The PDK used here is ASAP7 with modified .lib files: the timing, capacitance and power values were changed, while the .lef, .gds and wire RC files are unchanged. All results below are for the modified .lib, and differ from what the original PDK gives.

`src/rtl/cpu_pkg.sv`:
```
// cpu_pkg: shared definitions for the 8-bit single-cycle core.
//   - datapath / register-index widths
//   - opcode constants and ALU operation encodings
//   - ctrl_t control word and its opcode decoder
package cpu_pkg;

  localparam int DATA_W   = 8;
  localparam int REG_W    = 3;
  localparam int NUM_REGS = 1 << REG_W;
  localparam int PC_W     = 32;

  localparam logic [7:0] OP_ADD   = 8'h00;
  localparam logic [7:0] OP_SUB   = 8'h01;
  localparam logic [7:0] OP_AND   = 8'h02;
  localparam logic [7:0] OP_OR    = 8'h03;
  localparam logic [7:0] OP_J     = 8'h04;
  localparam logic [7:0] OP_BEQ   = 8'h05;
  localparam logic [7:0] OP_MOV   = 8'h06;
  localparam logic [7:0] OP_LOADI = 8'h07;

  localparam logic [2:0] ALUOP_FWD = 3'b000;
  localparam logic [2:0] ALUOP_ADD = 3'b001;
  localparam logic [2:0] ALUOP_AND = 3'b010;
  localparam logic [2:0] ALUOP_OR  = 3'b011;

  // Control word produced from the opcode alone.
  typedef struct packed {
    logic [2:0] alu_op;
    logic       imm_sel;   // operand 2 from the immediate byte instead of RS
    logic       neg_sel;   // two's-complement operand 2 (sub / beq compare)
    logic       wr_en;     // register file write
    logic       jump;      // unconditional PC-relative jump
    logic       branch;    // PC-relative jump when the ALU result is zero
  } ctrl_t;

  // Unlisted opcodes fall through to the all-zero word: no write, PC+4.
  function automatic ctrl_t decode_op(input logic [7:0] op);
    ctrl_t c;
    c = '0;
    c.alu_op = ALUOP_FWD;
    case (op)
      OP_ADD:   begin c.alu_op = ALUOP_ADD; c.wr_en = 1'b1; end
      OP_SUB:   begin c.alu_op = ALUOP_ADD; c.neg_sel = 1'b1; c.wr_en = 1'b1; end
      OP_AND:   begin c.alu_op = ALUOP_AND; c.wr_en = 1'b1; end
      OP_OR:    begin c.alu_op = ALUOP_OR;  c.wr_en = 1'b1; end
      OP_J:     begin c.jump = 1'b1; end
      OP_BEQ:   begin c.alu_op = ALUOP_ADD; c.neg_sel = 1'b1; c.branch = 1'b1; end
      OP_MOV:   begin c.alu_op = ALUOP_FWD; c.wr_en = 1'b1; end
      OP_LOADI: begin c.alu_op = ALUOP_FWD; c.imm_sel = 1'b1; c.wr_en = 1'b1; end
      default:  c = c;
    endcase
    return c;
  endfunction

endpackage

```
`src/rtl/cpu_alu.sv`:
```
// cpu_alu: 8-bit combinational ALU, carry discarded.
//   data1  in  8  first operand (RT)
//   data2  in  8  second operand (RS / immediate, possibly negated)
//   alu_op in  3  ALUOP_* select
//   result out 8  operation result
//   zero   out 1  result == 0
module cpu_alu
  import cpu_pkg::*;
(
  input  logic [DATA_W-1:0] data1,
  input  logic [DATA_W-1:0] data2,
  input  logic [2:0]        alu_op,
  output logic [DATA_W-1:0] result,
  output logic              zero
);

  always_comb begin
    result = '0;
    case (alu_op)
      ALUOP_FWD: result = data2;
      ALUOP_ADD: result = data1 + data2;
      ALUOP_AND: result = data1 & data2;
      ALUOP_OR:  result = data1 | data2;
      default:   result = '0;
    endcase
  end

  assign zero = (result == '0);

endmodule

```
`src/rtl/cpu_reg_file.sv`:
```
// cpu_reg_file: 8 x 8-bit register file.
//   clk      in  1  write clock (rising edge)
//   rst_n    in  1  async active-low clear of all registers
//   wr_en    in  1  write enable
//   wr_addr  in  3  write index
//   wr_data  in  8  write data
//   rd_addr1 in  3  read port 1 index, rd_data1 out 8
//   rd_addr2 in  3  read port 2 index, rd_data2 out 8
module cpu_reg_file
  import cpu_pkg::*;
(
  input  logic              clk,
  input  logic              rst_n,
  input  logic              wr_en,
  input  logic [REG_W-1:0]  wr_addr,
  input  logic [DATA_W-1:0] wr_data,
  input  logic [REG_W-1:0]  rd_addr1,
  output logic [DATA_W-1:0] rd_data1,
  input  logic [REG_W-1:0]  rd_addr2,
  output logic [DATA_W-1:0] rd_data2
);

  logic [NUM_REGS-1:0][DATA_W-1:0] regs;

  // Clear wins over a write, so an instruction caught by reset never lands.
  always_ff @(posedge clk or negedge rst_n) begin
    if (!rst_n)     regs <= '0;
    else if (wr_en) regs[wr_addr] <= wr_data;
  end

  assign rd_data1 = regs[rd_addr1];
  assign rd_data2 = regs[rd_addr2];

endmodule

```
`src/rtl/cpu.sv`:
```
// cpu: single-cycle 8-bit core (add/sub/and/or/j/beq/mov/loadi).
//   CLK         in  1   system clock, state updates on rising edge
//   RESET       in  1   async active-low; clears PC and registers
//   PC          out 32  byte address of current instruction (word aligned)
//   INSTRUCTION in  32  instruction at PC from external memory
// Fields: [31:24] opcode, [23:16] rd / signed word offset,
//         [15:8] RT, [7:0] RS / immediate.
module cpu
  import cpu_pkg::*;
(
  input  logic            CLK,
  input  logic            RESET,
  output logic [PC_W-1:0] PC,
  input  logic [31:0]     INSTRUCTION
);

  ctrl_t             ctrl;
  logic [REG_W-1:0]  rd_addr, rt_addr, rs_addr;
  logic [DATA_W-1:0] rt_data, rs_data;
  logic [DATA_W-1:0] op2_raw, op2;
  logic [DATA_W-1:0] alu_res;
  logic              alu_zero;
  logic [PC_W-1:0]   pc_plus4, br_off, br_target, next_pc;
  logic              take;
  logic              unused_bits;

  assign ctrl    = decode_op(INSTRUCTION[31:24]);
  assign rd_addr = INSTRUCTION[16 +: REG_W];
  assign rt_addr = INSTRUCTION[8 +: REG_W];
  assign rs_addr = INSTRUCTION[0 +: REG_W];

  // Upper bits of the RT byte carry no meaning in this ISA.
  assign unused_bits = &{1'b0, INSTRUCTION[15:11]};

  cpu_reg_file u_rf (
    .clk      (CLK),
    .rst_n    (RESET),
    .wr_en    (ctrl.wr_en),
    .wr_addr  (rd_addr),
    .wr_data  (alu_res),
    .rd_addr1 (rt_addr),
    .rd_data1 (rt_data),
    .rd_addr2 (rs_addr),
    .rd_data2 (rs_data)
  );

  // Subtraction and the beq compare reuse the adder with a negated operand 2.
  assign op2_raw = ctrl.imm_sel ? INSTRUCTION[7:0] : rs_data;
  assign op2     = ctrl.neg_sel ? (~op2_raw + 8'd1) : op2_raw;

  cpu_alu u_alu (
    .data1  (rt_data),
    .data2  (op2),
    .alu_op (ctrl.alu_op),
    .result (alu_res),
    .zero   (alu_zero)
  );

  // Offset is a signed word count relative to PC+4; the sum wraps at 2^32.
  assign pc_plus4  = PC + 32'd4;
  assign br_off    = {{22{INSTRUCTION[23]}}, INSTRUCTION[23:16], 2'b00};
  assign br_target = pc_plus4 + br_off;
  assign take      = ctrl.jump | (ctrl.branch & alu_zero);
  assign next_pc   = take ? br_target : pc_plus4;

  always_ff @(posedge CLK or negedge RESET) begin
    if (!RESET) PC <= '0;
    else        PC <= next_pc;
  end

endmodule

```
`config.mk`:
```
export PLATFORM = asap7
export DESIGN_NAME = cpu
export DESIGN_NICKNAME = d
export VERILOG_FILES = /design/src/rtl/cpu_pkg.sv /design/src/rtl/cpu_alu.sv /design/src/rtl/cpu_reg_file.sv /design/src/rtl/cpu.sv
export SDC_FILE = /design/constraint.sdc
export NUM_CORES = 1
export LEC_CHECK = 0
export BC_NLDM_LIB_FILES = /design/modified/asap7sc7p5t_AO_RVT_FF_nldm_211120.lib /design/modified/asap7sc7p5t_INVBUF_RVT_FF_nldm_220122.lib /design/modified/asap7sc7p5t_OA_RVT_FF_nldm_211120.lib /design/modified/asap7sc7p5t_SIMPLE_RVT_FF_nldm_211120.lib /design/modified/asap7sc7p5t_SEQ_RVT_FF_nldm_220123.lib
export BUFFER_PORTS_ARGS = -buffer_cell BUFx2_ASAP7_75t_R
export CAP_MARGIN = 30
export CORE_ASPECT_RATIO = 1.2
export CORE_MARGIN = 1
export CORE_UTILIZATION = 30
export CORNER = BC
export DETAILED_ROUTE_END_ITERATION = 10
export GPL_TIMING_DRIVEN = 1
export PLACE_DENSITY = 0.56
export SYNTH_ARGS = -nofsm -noshare
export SYNTH_HDL_FRONTEND = slang
export SYNTH_HIERARCHICAL = 1
export SYNTH_MINIMUM_KEEP_SIZE = 0
export SYNTH_SLANG_ARGS = --single-unit
```
`constraint.sdc`:
```
# times in ps, capacitances in fF
create_clock -name CLK -period 900 [get_ports CLK]
set_input_delay 0 -clock CLK [delete_from_list [all_inputs] [get_ports CLK]]
set_output_delay 0 -clock CLK [all_outputs]
set_load 2 [all_outputs]
```
`asap7_excerpts/config.mk`:
```
# From asap7/config.mk (excerpt)
# The design's config.mk overrides what is set with ?=.
export DONT_USE_CELLS          = *x1p*_ASAP7* *xp*_ASAP7*
export DONT_USE_CELLS          += SDF* ICG*
export IO_PLACER_H             ?= M4
export IO_PLACER_V             ?= M5
export MIN_ROUTING_LAYER       ?= M2
export MIN_CLK_ROUTING_LAYER   ?= M4
export MAX_ROUTING_LAYER       ?= M7
```
`asap7_excerpts/tech.lef`:
```
# From asap7/lef/asap7_tech_1x_201209.lef (excerpt)
LAYER M1
  TYPE ROUTING ;
  DIRECTION VERTICAL ;
  PITCH 0.036 ;
  WIDTH 0.018 ;
END M1
LAYER M2
  TYPE ROUTING ;
  DIRECTION HORIZONTAL ;
  WIDTH 0.018 ;
  PITCH 0.045 0.036 ;
END M2
LAYER M3
  TYPE ROUTING ;
  DIRECTION VERTICAL ;
  PITCH 0.036 ;
  WIDTH 0.018 ;
END M3
LAYER M4
  TYPE ROUTING ;
  DIRECTION HORIZONTAL ;
  PITCH 0.048 ;
  WIDTH 0.024 ;
END M4
LAYER M5
  TYPE ROUTING ;
  DIRECTION VERTICAL ;
  PITCH 0.048 ;
  WIDTH 0.024 ;
END M5
LAYER M6
  TYPE ROUTING ;
  DIRECTION HORIZONTAL ;
  PITCH 0.064 ;
  WIDTH 0.032 ;
END M6
LAYER M7
  TYPE ROUTING ;
  DIRECTION VERTICAL ;
  PITCH 0.064 ;
  WIDTH 0.032 ;
  TYPE ROUTING ;
  DIRECTION VERTICAL ;
END M7
# From asap7/lef/asap7sc7p5t_28_R_1x_220121a.lef (excerpt)
SITE asap7sc7p5t
  CLASS CORE ;
  SIZE 0.054 BY 0.270 ;
END asap7sc7p5t
```
`asap7_excerpts/setRC.tcl`:
```
# From asap7/setRC.tcl (excerpt)
# Resistance in kohm and capacitance in fF, per um of wire. Final timing uses extracted values instead.
set_layer_rc -layer M2 -resistance 4.62311E-02 -capacitance 1.84542E-01
set_layer_rc -layer M3 -resistance 3.63251E-02 -capacitance 1.53955E-01
set_layer_rc -layer M4 -resistance 2.03083E-02 -capacitance 1.89434E-01
set_layer_rc -layer M5 -resistance 1.93005E-02 -capacitance 1.71593E-01
set_layer_rc -layer M6 -resistance 1.18619E-02 -capacitance 1.76146E-01
set_layer_rc -layer M7 -resistance 1.25311E-02 -capacitance 1.47030E-01
set_wire_rc -signal -resistance 3.23151E-02 -capacitance 1.73323E-01
set_wire_rc -clock -resistance 5.13971E-02 -capacitance 1.44549E-01
```
`asap7_excerpts/modified/cells.lib`:
```
/* Modified .lib (not the original ASAP7 values) */
/* An excerpt, not the whole library; the values are the modified ones that the flow read. It holds,
   for a selection of cell families, the type with the most total area after synthesis of the first
   run. It also covers part of the worst setup path after layout of the first run. Some of that
   path's arcs have their delay table, with only the index points near the path's slews and loads.
   Where several tables fit an arc's edges, the slowest sets its delay; tables that set no delay on
   this path are left out. The other tables are samples, cut to their first index points. Units and
   nominal conditions, the same in each file, are given once. Everything else is left out. */
/* /design/modified/asap7sc7p5t_AO_RVT_FF_nldm_211120.lib (modified) */
library (asap7sc7p5t_AO_RVT_FF_nldm_211120) {
  delay_model : table_lookup;
  capacitive_load_unit (1,ff);
  leakage_power_unit : "1pW";
  time_unit : "1ps";
  voltage_unit : "1V";
  nom_voltage : 0.77;
  lu_table_template (delay_template_7x7_x1) {
    variable_1 : input_net_transition;
    variable_2 : total_output_net_capacitance;
  }
  cell (AO211x2_ASAP7_75t_R) {
    area : 0.23328;
    pin (Y) {
      direction : output;
      function : "(A1 * A2) + (B) + (C)";
      timing () {
        related_pin : "B";
        timing_sense : positive_unate;
        timing_type : combinational;
        when : "(A1 * !A2 * !C)";
        cell_rise (delay_template_7x7_x1) {
          index_1 ("5, 10, 20");
          index_2 ("1.44, 2.88");
          values ( \
            "23.088, 26.4838", \
            "24.9608, 28.3493", \
            "29.0838, 32.4555" \
          );
        }
      }
    }
    pin (A1) {
      direction : input;
      capacitance : 1.12892;
    }
    pin (A2) {
      direction : input;
      capacitance : 1.06975;
    }
    pin (B) {
      direction : input;
      capacitance : 1.02128;
    }
    pin (C) {
      direction : input;
      capacitance : 1.06679;
    }
  }
  cell (AO21x1_ASAP7_75t_R) {
    area : 0.08748;
    leakage_power () {
      value : 141.066;
    }
    pin (Y) {
      direction : output;
      function : "(A1 * A2) + (B)";
    }
    pin (A1) {
      direction : input;
      capacitance : 0.700609;
    }
    pin (A2) {
      direction : input;
      capacitance : 0.716615;
    }
    pin (B) {
      direction : input;
      capacitance : 0.716943;
    }
  }
}
/* /design/modified/asap7sc7p5t_INVBUF_RVT_FF_nldm_220122.lib (modified) */
library (asap7sc7p5t_INVBUF_RVT_FF_nldm_211120) {
  lu_table_template (delay_template_7x7_x1) {
    variable_1 : input_net_transition;
    variable_2 : total_output_net_capacitance;
  }
  cell (BUFx6f_ASAP7_75t_R) {
    area : 0.1458;
    leakage_power () {
      value : 331.381;
    }
    pin (Y) {
      direction : output;
      function : "A";
      timing () {
        related_pin : "A";
        timing_sense : positive_unate;
        timing_type : combinational;
        cell_rise (delay_template_7x7_x1) {
          index_1 ("5, 10, 20");
          index_2 ("2.88, 5.76");
          values ( \
            "12.7447, 14.6813", \
            "14.5409, 16.4676", \
            "17.4311, 19.3801" \
          );
        }
      }
    }
    pin (A) {
      direction : input;
      capacitance : 1.34649;
    }
  }
  cell (INVx1_ASAP7_75t_R) {
    area : 0.04374;
    leakage_power () {
      value : 56.7522;
    }
    pin (Y) {
      direction : output;
      function : "!A";
      timing () {
        related_pin : "A";
        timing_sense : negative_unate;
        timing_type : combinational;
        cell_rise (delay_template_7x7_x1) {
          index_1 ("10, 20, 40");
          index_2 ("0.72, 1.44, 2.88, 5.76, 11.52");
          values ( \
            "6.15016, 8.15834, 11.707, 18.7747, 32.8006", \
            "8.0783, 10.7458, 14.9491, 22.0204, 36.0019", \
            "10.7718, 14.3092, 19.9399, 28.466, 42.6691" \
          );
        }
      }
    }
    pin (A) {
      direction : input;
      capacitance : 0.820459;
    }
  }
}
/* /design/modified/asap7sc7p5t_OA_RVT_FF_nldm_211120.lib (modified) */
library (asap7sc7p5t_OA_RVT_FF_nldm_211120) {
  lu_table_template (delay_template_7x7_x1) {
    variable_1 : input_net_transition;
    variable_2 : total_output_net_capacitance;
  }
  power_lut_template (power_template_7x7_x1) {
    variable_1 : input_transition_time;
    variable_2 : total_output_net_capacitance;
  }
  cell (OA211x2_ASAP7_75t_R) {
    area : 0.11664;
    leakage_power () {
      value : 209.852;
    }
    pin (Y) {
      direction : output;
      function : "(A1 * B * C) + (A2 * B * C)";
      timing () {
        related_pin : "A2";
        timing_sense : positive_unate;
        timing_type : combinational;
        cell_rise (delay_template_7x7_x1) {
          index_1 ("5, 10, 20");
          index_2 ("2.88, 5.76, 11.52");
          values ( \
            "17.453, 21.267, 27.9053", \
            "18.379, 22.2022, 28.8439", \
            "20.6294, 24.4257, 31.0762" \
          );
        }
      }
      internal_power () {
        related_pin : "C";
        when : "(!A1 * A2 * B)";
        rise_power (power_template_7x7_x1) {
          index_1 ("5, 10");
          index_2 ("1.44, 2.88");
          values ( \
            "0.22494, 0.23082", \
            "0.222854, 0.228535" \
          );
        }
      }
    }
    pin (A1) {
      direction : input;
      capacitance : 0.551989;
    }
    pin (A2) {
      direction : input;
      capacitance : 0.581827;
    }
    pin (B) {
      direction : input;
      capacitance : 0.445757;
    }
    pin (C) {
      direction : input;
      capacitance : 0.456206;
    }
  }
}
/* /design/modified/asap7sc7p5t_SIMPLE_RVT_FF_nldm_211120.lib (modified) */
library (asap7sc7p5t_SIMPLE_RVT_FF_nldm_250407) {
  lu_table_template (delay_template_7x7) {
    variable_1 : input_net_transition;
    variable_2 : total_output_net_capacitance;
  }
  power_lut_template (power_template_7x7) {
    variable_1 : input_transition_time;
    variable_2 : total_output_net_capacitance;
  }
  cell (AND2x2_ASAP7_75t_R) {
    area : 0.08748;
    cell_leakage_power : 102.356;
    leakage_power () {
      value : 102.356;
    }
    pin (Y) {
      direction : output;
      function : "(A * B)";
    }
    pin (A) {
      direction : input;
      capacitance : 0.542906;
    }
    pin (B) {
      direction : input;
      capacitance : 0.553931;
    }
  }
  cell (AND3x1_ASAP7_75t_R) {
    area : 0.08748;
    pin (Y) {
      direction : output;
      function : "(A * B * C)";
      timing () {
        related_pin : "C";
        timing_sense : positive_unate;
        timing_type : combinational;
        cell_rise (delay_template_7x7) {
          index_1 ("5, 10, 20");
          index_2 ("0.72, 1.44");
          values ( \
            "15.7636, 18.1602", \
            "16.3797, 18.772", \
            "17.4824, 19.8827" \
          );
        }
      }
    }
    pin (A) {
      direction : input;
      capacitance : 0.627189;
    }
    pin (B) {
      direction : input;
      capacitance : 0.587949;
    }
    pin (C) {
      direction : input;
      capacitance : 0.6196;
    }
  }
  cell (FAx1_ASAP7_75t_R) {
    area : 0.20412;
    pin (CON) {
      direction : output;
      function : "(!A * !B) + (!A * !CI) + (!B * !CI)";
      timing () {
        related_pin : "B";
        timing_sense : negative_unate;
        timing_type : combinational;
        when : "(A * !CI)";
        cell_fall (delay_template_7x7) {
          index_1 ("20, 40, 80");
          index_2 ("2.88, 5.76");
          values ( \
            "22.9649, 33.4581", \
            "28.3047, 38.9549", \
            "36.0156, 49.2492" \
          );
        }
      }
    }
    pin (SN) {
      direction : output;
      function : "(A * B * !CI) + (A * !B * CI) + (!A * B * CI) + (!A * !B * !CI)";
    }
    pin (A) {
      direction : input;
      capacitance : 2.30891;
    }
    pin (B) {
      direction : input;
      capacitance : 2.53344;
    }
    pin (CI) {
      direction : input;
      capacitance : 1.86596;
    }
  }
  cell (MAJx2_ASAP7_75t_R) {
    area : 0.13122;
    cell_leakage_power : 157.536;
    leakage_power () {
      value : 157.536;
    }
    pin (Y) {
      direction : output;
      function : "(A * B) + (A * C) + (B * C)";
    }
    pin (A) {
      direction : input;
      capacitance : 0.745901;
    }
    pin (B) {
      direction : input;
      capacitance : 1.41329;
    }
    pin (C) {
      direction : input;
      capacitance : 1.21708;
    }
  }
  cell (NAND2x1_ASAP7_75t_R) {
    area : 0.08748;
    cell_leakage_power : 86.1669;
    leakage_power () {
      value : 86.1669;
    }
    pin (Y) {
      direction : output;
      function : "(!A) + (!B)";
      timing () {
        related_pin : "A";
        timing_sense : negative_unate;
        timing_type : combinational;
        cell_rise (delay_template_7x7) {
          index_1 ("10, 20, 40");
          index_2 ("1.44, 2.88, 5.76");
          values ( \
            "14.8307, 19.9248, 29.901", \
            "19.0982, 24.3932, 34.3875", \
            "25.4444, 32.3436, 43.537" \
          );
        }
      }
      internal_power () {
        related_pin : "B";
        rise_power (power_template_7x7) {
          index_1 ("5, 10, 20");
          index_2 ("0.72, 1.44, 2.88");
          values ( \
            "0.393668, 0.430406, 0.464021", \
            "0.359048, 0.390923, 0.427997", \
            "0.346809, 0.365878, 0.391459" \
          );
        }
      }
    }
    pin (A) {
      direction : input;
      capacitance : 1.13293;
    }
    pin (B) {
      direction : input;
      capacitance : 1.13458;
    }
  }
  cell (NOR2x1_ASAP7_75t_R) {
    area : 0.08748;
    cell_leakage_power : 55.9649;
    leakage_power () {
      value : 55.9649;
    }
    pin (Y) {
      direction : output;
      function : "(!A * !B)";
      timing () {
        related_pin : "A";
        timing_sense : negative_unate;
        timing_type : combinational;
        cell_rise (delay_template_7x7) {
          index_1 ("5, 10, 20");
          index_2 ("0.72, 1.44, 2.88");
          values ( \
            "7.00172, 8.95111, 12.7639", \
            "8.25938, 10.271, 14.1028", \
            "9.87965, 12.278, 16.5358" \
          );
        }
      }
    }
    pin (A) {
      direction : input;
      capacitance : 1.24196;
    }
    pin (B) {
      direction : input;
      capacitance : 1.25878;
    }
  }
  cell (OR4x1_ASAP7_75t_R) {
    area : 0.10206;
    cell_leakage_power : 96.9719;
    leakage_power () {
      value : 96.9719;
    }
    pin (Y) {
      direction : output;
      function : "(A) + (B) + (C) + (D)";
      timing () {
        related_pin : "C";
        timing_sense : positive_unate;
        timing_type : combinational;
        cell_fall (delay_template_7x7) {
          index_1 ("5, 10, 20");
          index_2 ("0.72, 1.44, 2.88, 5.76");
          values ( \
            "24.2607, 27.0566, 31.6199, 39.3027", \
            "25.1273, 27.9103, 32.4787, 40.1632", \
            "26.8413, 29.6208, 34.1895, 41.8767" \
          );
        }
      }
    }
    pin (A) {
      direction : input;
      capacitance : 0.56496;
    }
    pin (B) {
      direction : input;
      capacitance : 0.527735;
    }
    pin (C) {
      direction : input;
      capacitance : 0.526607;
    }
    pin (D) {
      direction : input;
      capacitance : 0.542181;
    }
  }
  cell (TIEHIx1_ASAP7_75t_R) {
    area : 0.04374;
    cell_leakage_power : 1.07241;
    leakage_power () {
      value : 1.07241;
    }
    pin (H) {
      direction : output;
      function : "1";
    }
  }
  cell (XNOR2x2_ASAP7_75t_R) {
    area : 0.16038;
    cell_leakage_power : 196.044;
    leakage_power () {
      value : 196.044;
    }
    pin (Y) {
      direction : output;
      function : "(A * B) + (!A * !B)";
    }
    pin (A) {
      direction : input;
      capacitance : 0.919904;
    }
    pin (B) {
      direction : input;
      capacitance : 0.862189;
    }
  }
  cell (XOR2x2_ASAP7_75t_R) {
    area : 0.16038;
    pin (Y) {
      direction : output;
      function : "(A * !B) + (!A * B)";
      timing () {
        related_pin : "A";
        timing_sense : positive_unate;
        timing_type : combinational;
        when : "!B";
        cell_fall (delay_template_7x7) {
          index_1 ("5, 10, 20");
          index_2 ("1.44, 2.88, 5.76");
          values ( \
            "18.7489, 21.3266, 25.5636", \
            "20.2846, 22.86, 27.0952", \
            "23.4707, 26.0325, 30.2648" \
          );
        }
      }
    }
    pin (A) {
      direction : input;
      capacitance : 0.846452;
    }
    pin (B) {
      direction : input;
      capacitance : 0.919479;
    }
  }
}
/* /design/modified/asap7sc7p5t_SEQ_RVT_FF_nldm_220123.lib (modified) */
library (asap7sc7p5t_SEQ_RVT_FF_nldm_220123) {
  lu_table_template (delay_template_7x7) {
    variable_1 : input_net_transition;
    variable_2 : total_output_net_capacitance;
  }
  power_lut_template (passive_power_template_7x1) {
    variable_1 : input_transition_time;
  }
  cell (DFFASRHQNx1_ASAP7_75t_R) {
    area : 0.37908;
    leakage_power () {
      value : 390.876;
    }
    pin (QN) {
      direction : output;
      function : "IQN";
      timing () {
        related_pin : "CLK";
        timing_sense : non_unate;
        timing_type : rising_edge;
        cell_rise (delay_template_7x7) {
          index_1 ("10, 20");
          index_2 ("2.88, 5.76");
          values ( \
            "58.3567, 70.1615", \
            "61.6601, 73.4685" \
          );
        }
      }
    }
    pin (CLK) {
      direction : input;
      capacitance : 0.618877;
      internal_power () {
        when : "(!D * !RESETN * !SETN * !QN)";
        rise_power (passive_power_template_7x1) {
          index_1 ("5, 10, 20");
          values ( \
            "0.38133, 0.375812, 0.370468" \
          );
        }
      }
    }
    pin (D) {
      direction : input;
      capacitance : 0.766818;
    }
    pin (RESETN) {
      direction : input;
      capacitance : 0.987578;
    }
    pin (SETN) {
      direction : input;
      capacitance : 1.43229;
    }
    ff (IQN,IQNN) {
      clear : "!SETN";
      clocked_on : "CLK";
      next_state : "!D";
      preset : "!RESETN";
    }
  }
}
```
# results with the modified .lib
[Word-level counts from Yosys, hierarchy flattened]
Cells that the tools add are included.
Storage, ports and cells
  word-level logic and storage cells: 56
  register bits after elaboration: 96
Operators by class
  reduce and logical (&&, ||, !) cells: 7
  add/subtract/negate cells: 4
  eq/ne operators: 10
  bitwise logic cells: 5
  $lt $le $gt $ge: 4
  muxes and demuxes: 17
Operators with widths (count)
  64-bit bitwise mux: 1
  8-bit binary-select mux with 3-bit select: 2
  8-bit two-way mux: 5
  32-bit by 3-bit adder with 32-bit output (second input constant): 1
  32-bit adder: 1
  8-bit by 3-bit == test with 1-bit output (second input constant): 4
  32-bit two-way mux: 1
  8-bit one-hot mux with 4 select lines: 1
  8-bit demux with 3-bit select: 1
  8-bit by 2-bit == test with 1-bit output (second input constant): 2
  8-bit zero test: 2
  3-bit by 4-bit less-than comparator with 1-bit output (second input constant): 3
  8-bit by 1-bit adder with 8-bit output (second input constant): 1
  8-bit adder: 1
  8-bit AND: 1
  8-bit by 1-bit == test with 1-bit output (second input constant): 1
  8-bit inverter: 1
  8-bit bitwise OR: 1
  2-bit one-hot mux with 3 select lines: 1
  6-bit OR reduction: 1
  1-bit two-way mux: 5
  2-bit == test (second input constant): 2
  3-bit by 1-bit greater-or-equal comparator with 1-bit output (second input constant): 1
  3-bit zero test: 1
  other kinds (6): 6

[Depth between registers and ports, before layout]
Gate-level depths: netlist of the first run.
  depth in word-level cells: 12
  gate-level depth with buffers: 25

[Cells and area by module]
The synthesis of the first run kept the hierarchy.
Modules (own cells, without submodules)
  cpu: sequential area each 11.372 µm², area each 74.854 µm², times used 1, cells each 612
  cpu_reg_file: sequential area each 24.261 µm², area each 58.947 µm², times used 1, cells each 430
  cpu_alu: sequential area each 0.000 µm², area each 12.349 µm², times used 1, cells each 123

[Least setup slack after synthesis of the first run]
No wires, ideal clock.
  path kind: flip-flop to flip-flop
  start point: register u_rf/regs[8] (netlist bit)
  end point: register PC[12]
  cell stages (with the launch flop): 22
  data arrival time: 542.2 ps
  path slack: 339.8 ps
  buffers on the path: 1
  cells stage by stage: DFFASRHQNx1 -> NAND2x1 -> OA211x2 -> OR4x1 -> AND2x2 -> AO21x1 -> AND2x2 -> XOR2x2 -> INVx1 -> FAx1 -> AO21x1 -> AO32x1 -> NAND2x1 -> XNOR2x1 -> AO33x2 -> AO21x2 -> AND5x2 -> OA211x2 -> AND2x2 -> BUFx2 -> NAND2x1 -> XNOR2x2
On the way
  longest elaborated chain between the ends: 12
Ends and longest elaborated chain
  start, declared: line cpu_reg_file.sv:23  | logic [NUM_REGS-1:0][DATA_W-1:0] regs;
  start signal, assigned by index: line cpu_reg_file.sv:28  | else if (wr_en) regs[wr_addr] <= wr_data;
  8-bit binary-select mux with 3-bit select *: line cpu_reg_file.sv:32  | assign rd_data2 = regs[rd_addr2];
  8-bit two-way mux (implied by the code) *: line cpu_reg_file.sv:32
  via rs_data[0]: line cpu.sv:19  | logic [DATA_W-1:0] rt_data, rs_data;
  8-bit two-way mux *: line cpu.sv:48  | assign op2_raw = ctrl.imm_sel ? INSTRUCTION[7:0] : rs_data;
  8-bit inverter: line cpu.sv:49  | assign op2 = ctrl.neg_sel ? (~op2_raw + 8'd1) : op2_raw;
  8-bit by 1-bit adder with 8-bit output: line cpu.sv:49
  8-bit two-way mux *: line cpu.sv:49
  via op2[0]: line cpu.sv:20  | logic [DATA_W-1:0] op2_raw, op2;
  8-bit adder (tied with other cells): line cpu_alu.sv:21  | ALUOP_ADD: result = data1 + data2;
  8-bit one-hot mux with 4 select lines *: line cpu_alu.sv:19  | case (alu_op)
  8-bit zero test *: line cpu_alu.sv:28  | assign zero = (result == '0);
  via alu_zero: line cpu.sv:22  | logic alu_zero;
  1-bit AND *: line cpu.sv:63  | assign take = ctrl.jump | (ctrl.branch & alu_zero);
  1-bit bitwise OR *: line cpu.sv:63
  32-bit two-way mux *: line cpu.sv:64  | assign next_pc = take ? br_target : pc_plus4;
  via next_pc[12]: line cpu.sv:23  | logic [PC_W-1:0] pc_plus4, br_off, br_target, next_pc;
  end signal, assigned: line cpu.sv:68  | else PC <= next_pc;
  end, declared: line cpu.sv:13  | output logic [PC_W-1:0] PC,
The timed path passes the listed nets; every way through them passes the cells marked *. The select of a mux whose other input is x is not followed.
A chain may end at the register's enable or synchronous reset.

[Final worst setup path of the first run]
  start point: register u_rf/regs[24] (netlist bit)
  end point: register PC[25]
The elaborated chain is that of the path after synthesis.

[Use of the excerpt's cells after synthesis of the first run]
Cells by type
  DFFASRHQNx1: count 94, area 35.634 µm²
  NAND2x1: count 139, area 12.160 µm²
  OA211x2: count 85, area 9.914 µm²
  AO21x1: count 88, area 7.698 µm²
  XNOR2x2: count 44, area 7.057 µm²
  NOR2x1: count 74, area 6.474 µm²
  OR4x1: count 49, area 5.001 µm²
  INVx1: count 97, area 4.243 µm²
  BUFx6f: count 29, area 4.228 µm²
  AND2x2: count 43, area 3.762 µm²
  AND3x1: count 38, area 3.324 µm²
  AO211x2: count 8, area 1.866 µm²
  XOR2x2: count 11, area 1.764 µm²
  MAJx2: count 5, area 0.656 µm²
  FAx1: count 3, area 0.612 µm²
  TIEHIx1: count 2, area 0.087 µm²
  types not in the excerpt (37): count 356, area 41.670 µm²
  all cells: count 1165, area 146.150 µm²

[Slew, load and delay along the final worst setup path of the first run]
Extracted parasitics: loads include the wires, and delays are computed at the effective capacitance, not at the whole load.
Start of the path
  path kind: flip-flop to flip-flop
  launch clock arrival: 52.1 ps
Arcs
  DFFASRHQNx1: pins CLK->QN, transitions rise->rise, wire delay to the input 0.0 ps, input transition 19.5 ps, fanout 3, load 3.74 fF, arc delay 64.9 ps, arrival at the output 117.0 ps
  NAND2x1: pins A->Y, transitions rise->fall, wire delay to the input 0.3 ps, input transition 40.4 ps, fanout 1, load 0.56 fF, arc delay 10.9 ps, arrival at the output 128.2 ps
  OA211x2: pins C->Y, transitions fall->fall, wire delay to the input 0.0 ps, input transition 32.5 ps, fanout 1, load 0.68 fF, arc delay 27.9 ps, arrival at the output 156.1 ps
  OR4x1: pins C->Y, transitions fall->fall, wire delay to the input 0.1 ps, input transition 9.9 ps, fanout 3, load 1.96 fF, arc delay 29.5 ps, arrival at the output 185.7 ps
  AND2x2: pins A->Y, transitions fall->fall, wire delay to the input 0.1 ps, input transition 16.2 ps, fanout 1, load 0.77 fF, arc delay 16.1 ps, arrival at the output 201.9 ps
  AO21x1: pins B->Y, transitions fall->fall, wire delay to the input 0.1 ps, input transition 6.3 ps, fanout 6, load 5.26 fF, arc delay 35.5 ps, arrival at the output 237.5 ps
  AND2x2: pins A->Y, transitions fall->fall, wire delay to the input 0.6 ps, input transition 42.2 ps, fanout 1, load 0.99 fF, arc delay 22.7 ps, arrival at the output 260.8 ps
  XOR2x2: pins A->Y, transitions fall->fall, wire delay to the input 0.1 ps, input transition 6.7 ps, fanout 4, load 3.74 fF, arc delay 23.0 ps, arrival at the output 283.9 ps
  INVx1: pins A->Y, transitions fall->rise, wire delay to the input 0.1 ps, input transition 14.6 ps, fanout 2, load 3.41 fF, arc delay 14.3 ps, arrival at the output 298.3 ps
  FAx1: pins B->CON, transitions rise->fall, wire delay to the input 0.4 ps, input transition 22.1 ps, fanout 5, load 4.61 fF, arc delay 29.7 ps, arrival at the output 328.4 ps
  AO21x1: pins B->Y, transitions fall->fall, wire delay to the input 0.1 ps, input transition 49.5 ps, fanout 1, load 0.96 fF, arc delay 31.0 ps, arrival at the output 359.4 ps
  AO32x1: pins A2->Y, transitions fall->fall, wire delay to the input 0.1 ps, input transition 12.1 ps, fanout 3, load 2.74 fF, arc delay 37.1 ps, arrival at the output 396.6 ps
  NAND2x1: pins A->Y, transitions fall->rise, wire delay to the input 0.3 ps, input transition 24.8 ps, fanout 1, load 1.66 fF, arc delay 21.5 ps, arrival at the output 418.4 ps
  XNOR2x1: pins B->Y, transitions rise->rise, wire delay to the input 0.1 ps, input transition 24.0 ps, fanout 1, load 0.75 fF, arc delay 17.5 ps, arrival at the output 436.1 ps
  AO33x2: pins A3->Y, transitions rise->rise, wire delay to the input 0.1 ps, input transition 17.8 ps, fanout 1, load 0.78 fF, arc delay 31.0 ps, arrival at the output 467.2 ps
  AO21x2: pins A2->Y, transitions rise->rise, wire delay to the input 0.1 ps, input transition 13.2 ps, fanout 2, load 2.14 fF, arc delay 24.7 ps, arrival at the output 491.9 ps
  AND5x2: pins A->Y, transitions rise->rise, wire delay to the input 0.2 ps, input transition 16.1 ps, fanout 1, load 1.66 fF, arc delay 23.2 ps, arrival at the output 515.3 ps
  OA211x2: pins A2->Y, transitions rise->rise, wire delay to the input 0.3 ps, input transition 11.9 ps, fanout 5, load 4.71 fF, arc delay 20.7 ps, arrival at the output 536.4 ps
  NAND2x1: pins B->Y, transitions rise->fall, wire delay to the input 1.0 ps, input transition 17.3 ps, fanout 12, load 12.25 fF, arc delay 40.1 ps, arrival at the output 577.5 ps
  OR3x1: pins C->Y, transitions fall->fall, wire delay to the input 1.5 ps, input transition 85.0 ps, fanout 1, load 0.93 fF, arc delay 29.2 ps, arrival at the output 608.1 ps
  INVx1: pins A->Y, transitions fall->rise, wire delay to the input 0.1 ps, input transition 11.8 ps, fanout 1, load 0.74 fF, arc delay 6.6 ps, arrival at the output 614.8 ps
  AO21x1: pins B->Y, transitions rise->rise, wire delay to the input 0.0 ps, input transition 7.4 ps, fanout 1, load 0.69 fF, arc delay 14.6 ps, arrival at the output 629.4 ps
  AND3x1: pins C->Y, transitions rise->rise, wire delay to the input 0.1 ps, input transition 13.6 ps, fanout 1, load 1.04 fF, arc delay 17.8 ps, arrival at the output 647.3 ps
  AO211x2: pins B->Y, transitions rise->rise, wire delay to the input 0.1 ps, input transition 10.4 ps, fanout 1, load 0.81 fF, arc delay 23.6 ps, arrival at the output 671.0 ps
End of the path
  data arrival time: 671.0 ps
  data required time: 936.6 ps
  path slack: 265.6 ps

# results with the modified .lib
==> metrics.yaml, run 1 <==
setup_ws_ps: 266
crit_required_ps: 937
power.density_nw_per_um2: 4630
tns_ps: 0
n_antenna_cell: 0
fp.dieW_um: 22.1
num_vias: 11009
core_area_um2: 483
vdd_drop_max_uv: 1250
maxCapViolCount: 0
ys_ff_latch: 94
drive_above_1_share_pct: 34.0
grt_max_degree: 65
rsz0062_at_grt: "no"
initial_core_util_pct: 30.3
max_slew_margin_pct: 36.5
drt-total-wl_mm: 3.62
ys_warn_count: 34
critPathTopFamily: "compound AO/OA/AOI/OAI gates"
cts-root-buf: "BUFx8"
ios: 66
drt_iter0_drc: 230
nets: 1289
fin_worst_skew_ps: 3.86
synth_area_per_cell_um2: 0.125
slowest_delay_ps: 65
ys_top_cells_by_area: "DFFASRHQNx1, NAND2x1, OA211x2, AO21x1, XNOR2x2"
cts_max_level: 3
critPathSlowestCell: "DFFASRHQNx1"
cts_made_buffers: 9
dp.final_hpwl_mm: 2.61
finish.utilization_pct: 31.9
drc: 0
synth_top_area_share_pct: 24.4
dp.cells: 1405
clkTransAtPathRegs_ps: 20
slew_viol_final: 0
insertion_delay_ps: 53
endpoint_kind: "flip-flop"
netlist.top_cell.by_area: "DFFASRHQNx1"
path_buf_inv: 2
die_area_um2: 580
worstSetupStartpointType: "flip-flop"
critPathKind: "flip-flop to flip-flop"
min-delay-path-class: "input port to async pin"
worstPathArrival_ps: 671
clock_sinks: 94
seq_area_frac_synth_pct: 24.4
cts_tree: "built"
clk_path_buf_depth: 2
period_share_pct: 70.5
syn_to_final_growth_pct: 5.28
synth.distinct_cells: 53
grt_pass1_vias: 10000
post_cts.repair.setup_buffers: 0
detail-route-antenna-nets: 0
stdcell_count: 1435
synthCells: 1165
finalCriticalPeriod_ps: 634
crit_chain: "NAND2x1 > OA211x2 > OR4x1 > AND2x2 > AO21x1 > AND2x2 > XOR2x2 > INVx1 > FAx1 > AO21x1 > AO32x1 > NAND2x1 > XNOR2x1 > AO33x2 > AO21x2 > AND5x2 > OA211x2 > NAND2x1 > OR3x1 > INVx1 > AO21x1 > AND3x1 > AO211x2"
io_buffers: 58
gp_congestion: 0.570
holdWs_ps: 0.704
setup_viol: 0
firstDrtPassIters: 4
hold_violations: 0
vias_per_cell: 7.67
regToRegSetupSlack_ps: 266
critPathMaxFanout: 12
pre_cts_ws_ps: 230
run_status: "finished clean"
grt-ovfl-total: 0
tightest_slew_ps: 203
timing.fmax_ghz: 1.58
grt_pass1_wl_mm: 5.48
grt_use_total_pct: 7.51
routedWlPerCell_um: 2.52
die_h_um: 26.2
placementRows: 89
post_cts_resize_count: 0
synth_area_um2: 146
p_leak_nw: 139
cells in the mapped netlist, drive strengths merged:
cell type	n
AO21	97
BUF	96
OA21	69
TIELO	1
INV	99
OA33	1
XOR2	11
OA211	85
AND2	43
AND3	40
OR4	49
MAJ	5
OR5	4
AO221	10
AO31	12
OA31	10
AOI221	3
AOI21	14
NAND3	5
AND5	4
OAI22	2
AOI211	2
FA	3
AO211	8
AOI22	4
TIEHI	2
OA22	4
AO32	13
NOR3	15
NOR2	74
DFFASRHQN	94
XNOR2	49
NAND2	140
OR3	37
AO22	6
OR2	22
AND4	12
OA222	1
AO33	2
OAI21	17
final timing paths:
check / startpoint / end / cells after the start
max: u_rf/regs[24]$_DFFE_PN0P_ / PC[25]$_DFF_PN0_ / 23
min: RESET / u_rf/regs[58]$_DFFE_PN0P_ / 5
max reg2reg: u_rf/regs[24]$_DFFE_PN0P_ / PC[25]$_DFF_PN0_ / 23
min reg2reg: u_rf/regs[55]$_DFFE_PN0P_ / u_rf/regs[55]$_DFFE_PN0P_ / 2
max in group asynchronous: RESET / u_rf/regs[53]$_DFFE_PN0P_ / 5
min in group CLK: INSTRUCTION[21] / PC[7]$_DFF_PN0_ / 5
worst reg2reg max path: cells and delay by family, from the launching register on:
kind,cells,stage delay [ps]
adder cells (fa/ha/maj),1,30
AO/OA/AOI/OAI,9,247
AND/OR/NAND/NOR,9,215
buffers and inverters,2,21
XOR/XNOR,2,41
flip-flops,1,65
registers in the layout, indices dropped and copies added, names as in the netlist:
signal / cells
u_rf/regs: 64
PC: 30
placed cells by master, fill, tap and decap left out, types with 22 or more instances in the layout:
master	instances
INVx1	97
OR3x1	37
BUFx2	70
AND3x1	38
NOR2x1	74
OA211x2	85
OR4x1	49
OR2x2	22
TIEHIx1	94
OA21x2	69
AND2x2	43
NAND2x1	139
XNOR2x2	44
AO21x1	88
DFFASRHQNx1	94
layout make-up:
class	count	area, µm²
fill	2297	329
timing repair buffer	77	6.18
tie	98	4.29
multi-input combinational	873	95.7
sequential	94	35.6
inverter	99	4.36
tap	178	5.19
clock buffer	9	1.57
clock inverter	7	0.904
layer usage:
metal | GRT usage [%] | wire, µm | up-vias | share of wire, %
M1 | - | - | 4165 | -
M2 | 16.9 | 1420 | 6295 | 39
M3 | 16.2 | 1880 | 483 | 52
M4 | 1.04 | 194 | 66 | 5.4
M5 | 2.05 | 117 | 0 | 3.2
M6 | 0 | 0 | 0 | 0
M7 | 0 | 0 | - | 0
where the power goes:
part	switching [W]	leakage, nW	internal, W
sequential	0.0000417	24.0	0.000195
clock	0.0000785	2.70	0.0000546
combinational	0.000164	112	0.000179
repair_timing:
action                                 4_1_cts  5_1_grt
endpoints found under the hold margin       46        0
hold buffers                                13        0
setup endpoints to repair                    0        0
kinds of logic (layout without fill, tap and decap cells):
group	after synthesis	count (layout)	share of synthesized area, %
XOR/XNOR	60	60	6.63
flip-flops	94	94	24.4
AND/OR/NAND/NOR	445	445	28.7
adder cells (fa/ha/maj)	8	8	0.868
other	3	98	0.0898
buffers and inverters	195	192	10.0
AO/OA/AOI/OAI	360	360	29.3
through the flow:
step                      area, µm²  power (W)
after detailed placement        150   0.000581
final                           154   0.000712
after CTS                       154   0.000714
after global routing            154   0.000736
after floorplan                 150   0.000548
after global placement          150   0.000578
(Power assumes the default switching activity.)
==> run 2, diff against run 1 <==
Settings changed: PLACE_DENSITY 0.56 to 0.58.
Clock period 900 ps to 540 ps, I/O delays scaled along.
# results with the modified .lib
==> run 2 against run 1 <==
The run now ends with setup timing unresolved; die area unchanged; via count increased by 1.8%; highest routed layer unchanged; cell count grew 3.3%; critical endpoint unchanged.
==> metrics.yaml, run 2 (synthesized netlist as in run 1, its figures left out) <==
run_status: "finished, violations left"
violations: "setup timing"
route.m4.wl_um: 236  # +22%
tightest_slew_ps: 188  # -15.2 ps
initial_core_util_pct: 30.3  # unchanged
worstSetupStartpointType: "flip-flop"
hp-start: "INSTRUCTION[16]"
core_area_um2: 483  # unchanged
n_antenna_cell: 0  # unchanged
grt_pass1_wl_mm: 5.34  # -2.5%
top_layer: "M5"
routedWlPerCell_um: 2.36  # -6.5%
maxCapViolCount: 0  # unchanged
period_share_pct: 101  # +30 points
timing.fmax_ghz: 1.83  # +16%
crit_chain: "NAND2x1 > OA211x2 > OR4x1 > OR3x1 > AND2x2 > AO21x2 > OR2x2 > XNOR2x2 > AO221x1 > AO32x1 > NAND2x1 > XNOR2x1 > AO33x2 > AO21x2 > AND5x2 > OA211x2 > AND2x4 > NAND2x1 > OR3x1 > AOI21x1 > AO211x2"
vdd_drop_max_uv: 2030  # +62%
syn_to_final_growth_pct: 9.16
drt-total-wl_mm: 3.49  # -3.4%
slowest_delay_ps: 58  # -6 ps
drt_iter0_drc: 235  # +2.2%
critPathSlowestCell: "DFFASRHQNx1"
fin_total_pwr_w: 0.00123  # +72%
drc: 0  # unchanged
cts-root-buf: "BUFx8"
max_slew_margin_pct: 41.2  # +4.8 points
holdPathStages: 4
clk_path_buf_depth: 2  # unchanged
fin_area_um2: 160  # +3.7%
rsz0062_at_grt: "yes"
setup_ws_ps: -5.34  # -271 ps
top_register: "u_rf/regs"
die_area_um2: 580  # unchanged
detail-route-antenna-nets: 0  # unchanged
crit_top_cell: "NAND2x1"
p_leak_nw: 146  # +5.4%
grt-ovfl-total: 0  # unchanged
fp.dieW_um: 22.1  # unchanged
path_buf_inv: 0  # -2
io_buffers: 58  # unchanged
reg.largest.list: "u_rf/regs x64, PC x30"
grt_pass1_vias: 9942  # -0.58%
drt-m2-wl_mm: 1.41  # -0.63%
final_cell_mix: "NAND2x1, INVx1, DFFASRHQNx1, TIEHIx1, AO21x1"
regToRegSetupSlack_ps: -5  # -271 ps
clock_sinks: 94  # unchanged
placementRows: 89  # unchanged
cts_made_buffers: 9  # unchanged
vias_per_cell: 7.55  # -1.5%
critPathTopFamily: "compound AO/OA/AOI/OAI gates"
holdWs_ps: 1.66  # +0.952 ps
dp.final_hpwl_mm: 2.57  # -1.5%
fillerInstances: 2307  # +0.44%
rr_startpoint: "u_rf/regs[9]$_DFFE_PN0P_"
firstDrtPassIters: 4  # unchanged
min-delay-path-class: "input port to flip-flop"
cts_max_level: 3  # unchanged
rr_endpoint: "PC[25]$_DFF_PN0_"
largest_reg_flops: 64  # unchanged
worstPathArrival_ps: 581  # -90 ps
setup_viol: 4  # +4
endpoint_kind: "flip-flop"
cts_tree: "built"
critPathMaxFanout: 5  # -7
hold_violations: 0  # unchanged
finalCriticalPeriod_ps: 545  # -89.1 ps
path_depth: 21  # -8.7%
clkTransAtPathRegs_ps: 27  # +7 ps
die_h_um: 26.2  # unchanged
grt_use_total_pct: 7.28  # -0.23 points
crit_required_ps: 576  # -361 ps
drive_above_1_share_pct: 37.2  # +3.2 points
power.density_nw_per_um2: 7690  # +66%
placed_cell_area_um2: 155  # +3.0%
hold_path_end: "PC[2]$_DFF_PN0_"
grt_max_degree: 72  # +11%
final_common_cell: "NAND2x1"
critPathKind: "flip-flop to flip-flop"
r2r_cells: 21  # -8.7%
insertion_delay_ps: 56  # +3 ps
wl_m3_mm: 1.80  # -4.6%
gp_congestion: 0.585  # +2.5%
ios: 66  # unchanged
nets: 1337  # +3.7%
fin_worst_skew_ps: 6.69  # +2.83 ps
slew_viol_final: 0  # unchanged
finish.utilization_pct: 33.0  # +1.2 points
num_vias: 11203  # +1.8%
-- run 2: final cells by class --
cell class                 count  area (µm²)  share of cell area (%)
sequential                    94        35.6                    22.3
timing repair buffer         125        10.6                    6.63
clock buffer                   9        1.57                   0.987
tap                          178        5.19                    3.25
inverter                      99        4.37                    2.74
clock inverter                 7        1.68                    1.05
multi-input combinational    873        96.2                    60.3
tie                           98        4.29                    2.69
-- run 2: worst reg2reg max path, stage delays in order, from the launching register on --
cell and delay [ps]:
DFFASRHQNx1 58, NAND2x1 10, OA211x2 22, OR4x1 33, OR3x1 22, AND2x2 14
AO21x2 28, OR2x2 18, XNOR2x2 20, AO221x1 28, AO32x1 36, NAND2x1 20
XNOR2x1 18, AO33x2 32, AO21x2 23, AND5x2 22, OA211x2 22, AND2x4 21
NAND2x1 11, OR3x1 27, AOI21x1 15, AO211x2 25
-- run 2: metal layers --
metal / vias to the layer above / GRT usage [%]
M7: - / 0
M6: 0 / 0
M5: 0 / 1.33
M4: 37 / 1.57
M3: 509 / 15.4
M2: 6394 / 16.9
M1: 4263 / -
-- run 2: power by group --
part	total [W]	internal, W	switching [W]	leakage, nW
Clock	0.000237	0.0000962	0.000141	3.05
Sequential	0.000380	0.000324	0.0000562	24.0
Combinational	0.000610	0.000316	0.000293	119
Total	0.00123	0.000736	0.000490	146
-- run 2: through the flow --
stage / setup slack [ps] / setup TNS (ps) / cells
floorplan: -1.74 / -1.74 / 1260
global route: -16.3 / -93.8 / 1483
finish: -5.34 / -8.42 / 1483
global placement: 6.21 / 0 / 1452
CTS: 0.603 / 0 / 1482
detailed placement: 1.75 / 0 / 1452
-- run 2: what timing repair did --
| item | CTS | global route |
|---|---|---|
| pin swaps | 2 | 14 |
| hold endpoints to repair | 29 | 0 |
| hold buffers | 12 | 0 |
| resized for setup | 0 | 8 |
| setup buffers | 2 | 1 |
| endpoints found under the setup margin | 1 | 23 |
-- run 2: how the worst max path moves through the flow --
| stage | start | end | slack, ps |
|---|---|---|---|
| 2_1_floorplan | u_rf/regs[56]$_DFFE_PN0P_ | PC[25]$_DFF_PN0_ | -2 |
| 3_3_place_gp | u_rf/regs[9]$_DFFE_PN0P_ | PC[25]$_DFF_PN0_ | 6 |
| 3_5_place_dp | u_rf/regs[9]$_DFFE_PN0P_ | PC[25]$_DFF_PN0_ | 2 |
| 4_1_cts | u_rf/regs[9]$_DFFE_PN0P_ | PC[25]$_DFF_PN0_ | 0.6 |
| 5_1_grt | u_rf/regs[9]$_DFFE_PN0P_ | PC[25]$_DFF_PN0_ | -16 |
| 6_report | u_rf/regs[9]$_DFFE_PN0P_ | PC[25]$_DFF_PN0_ | -5 |
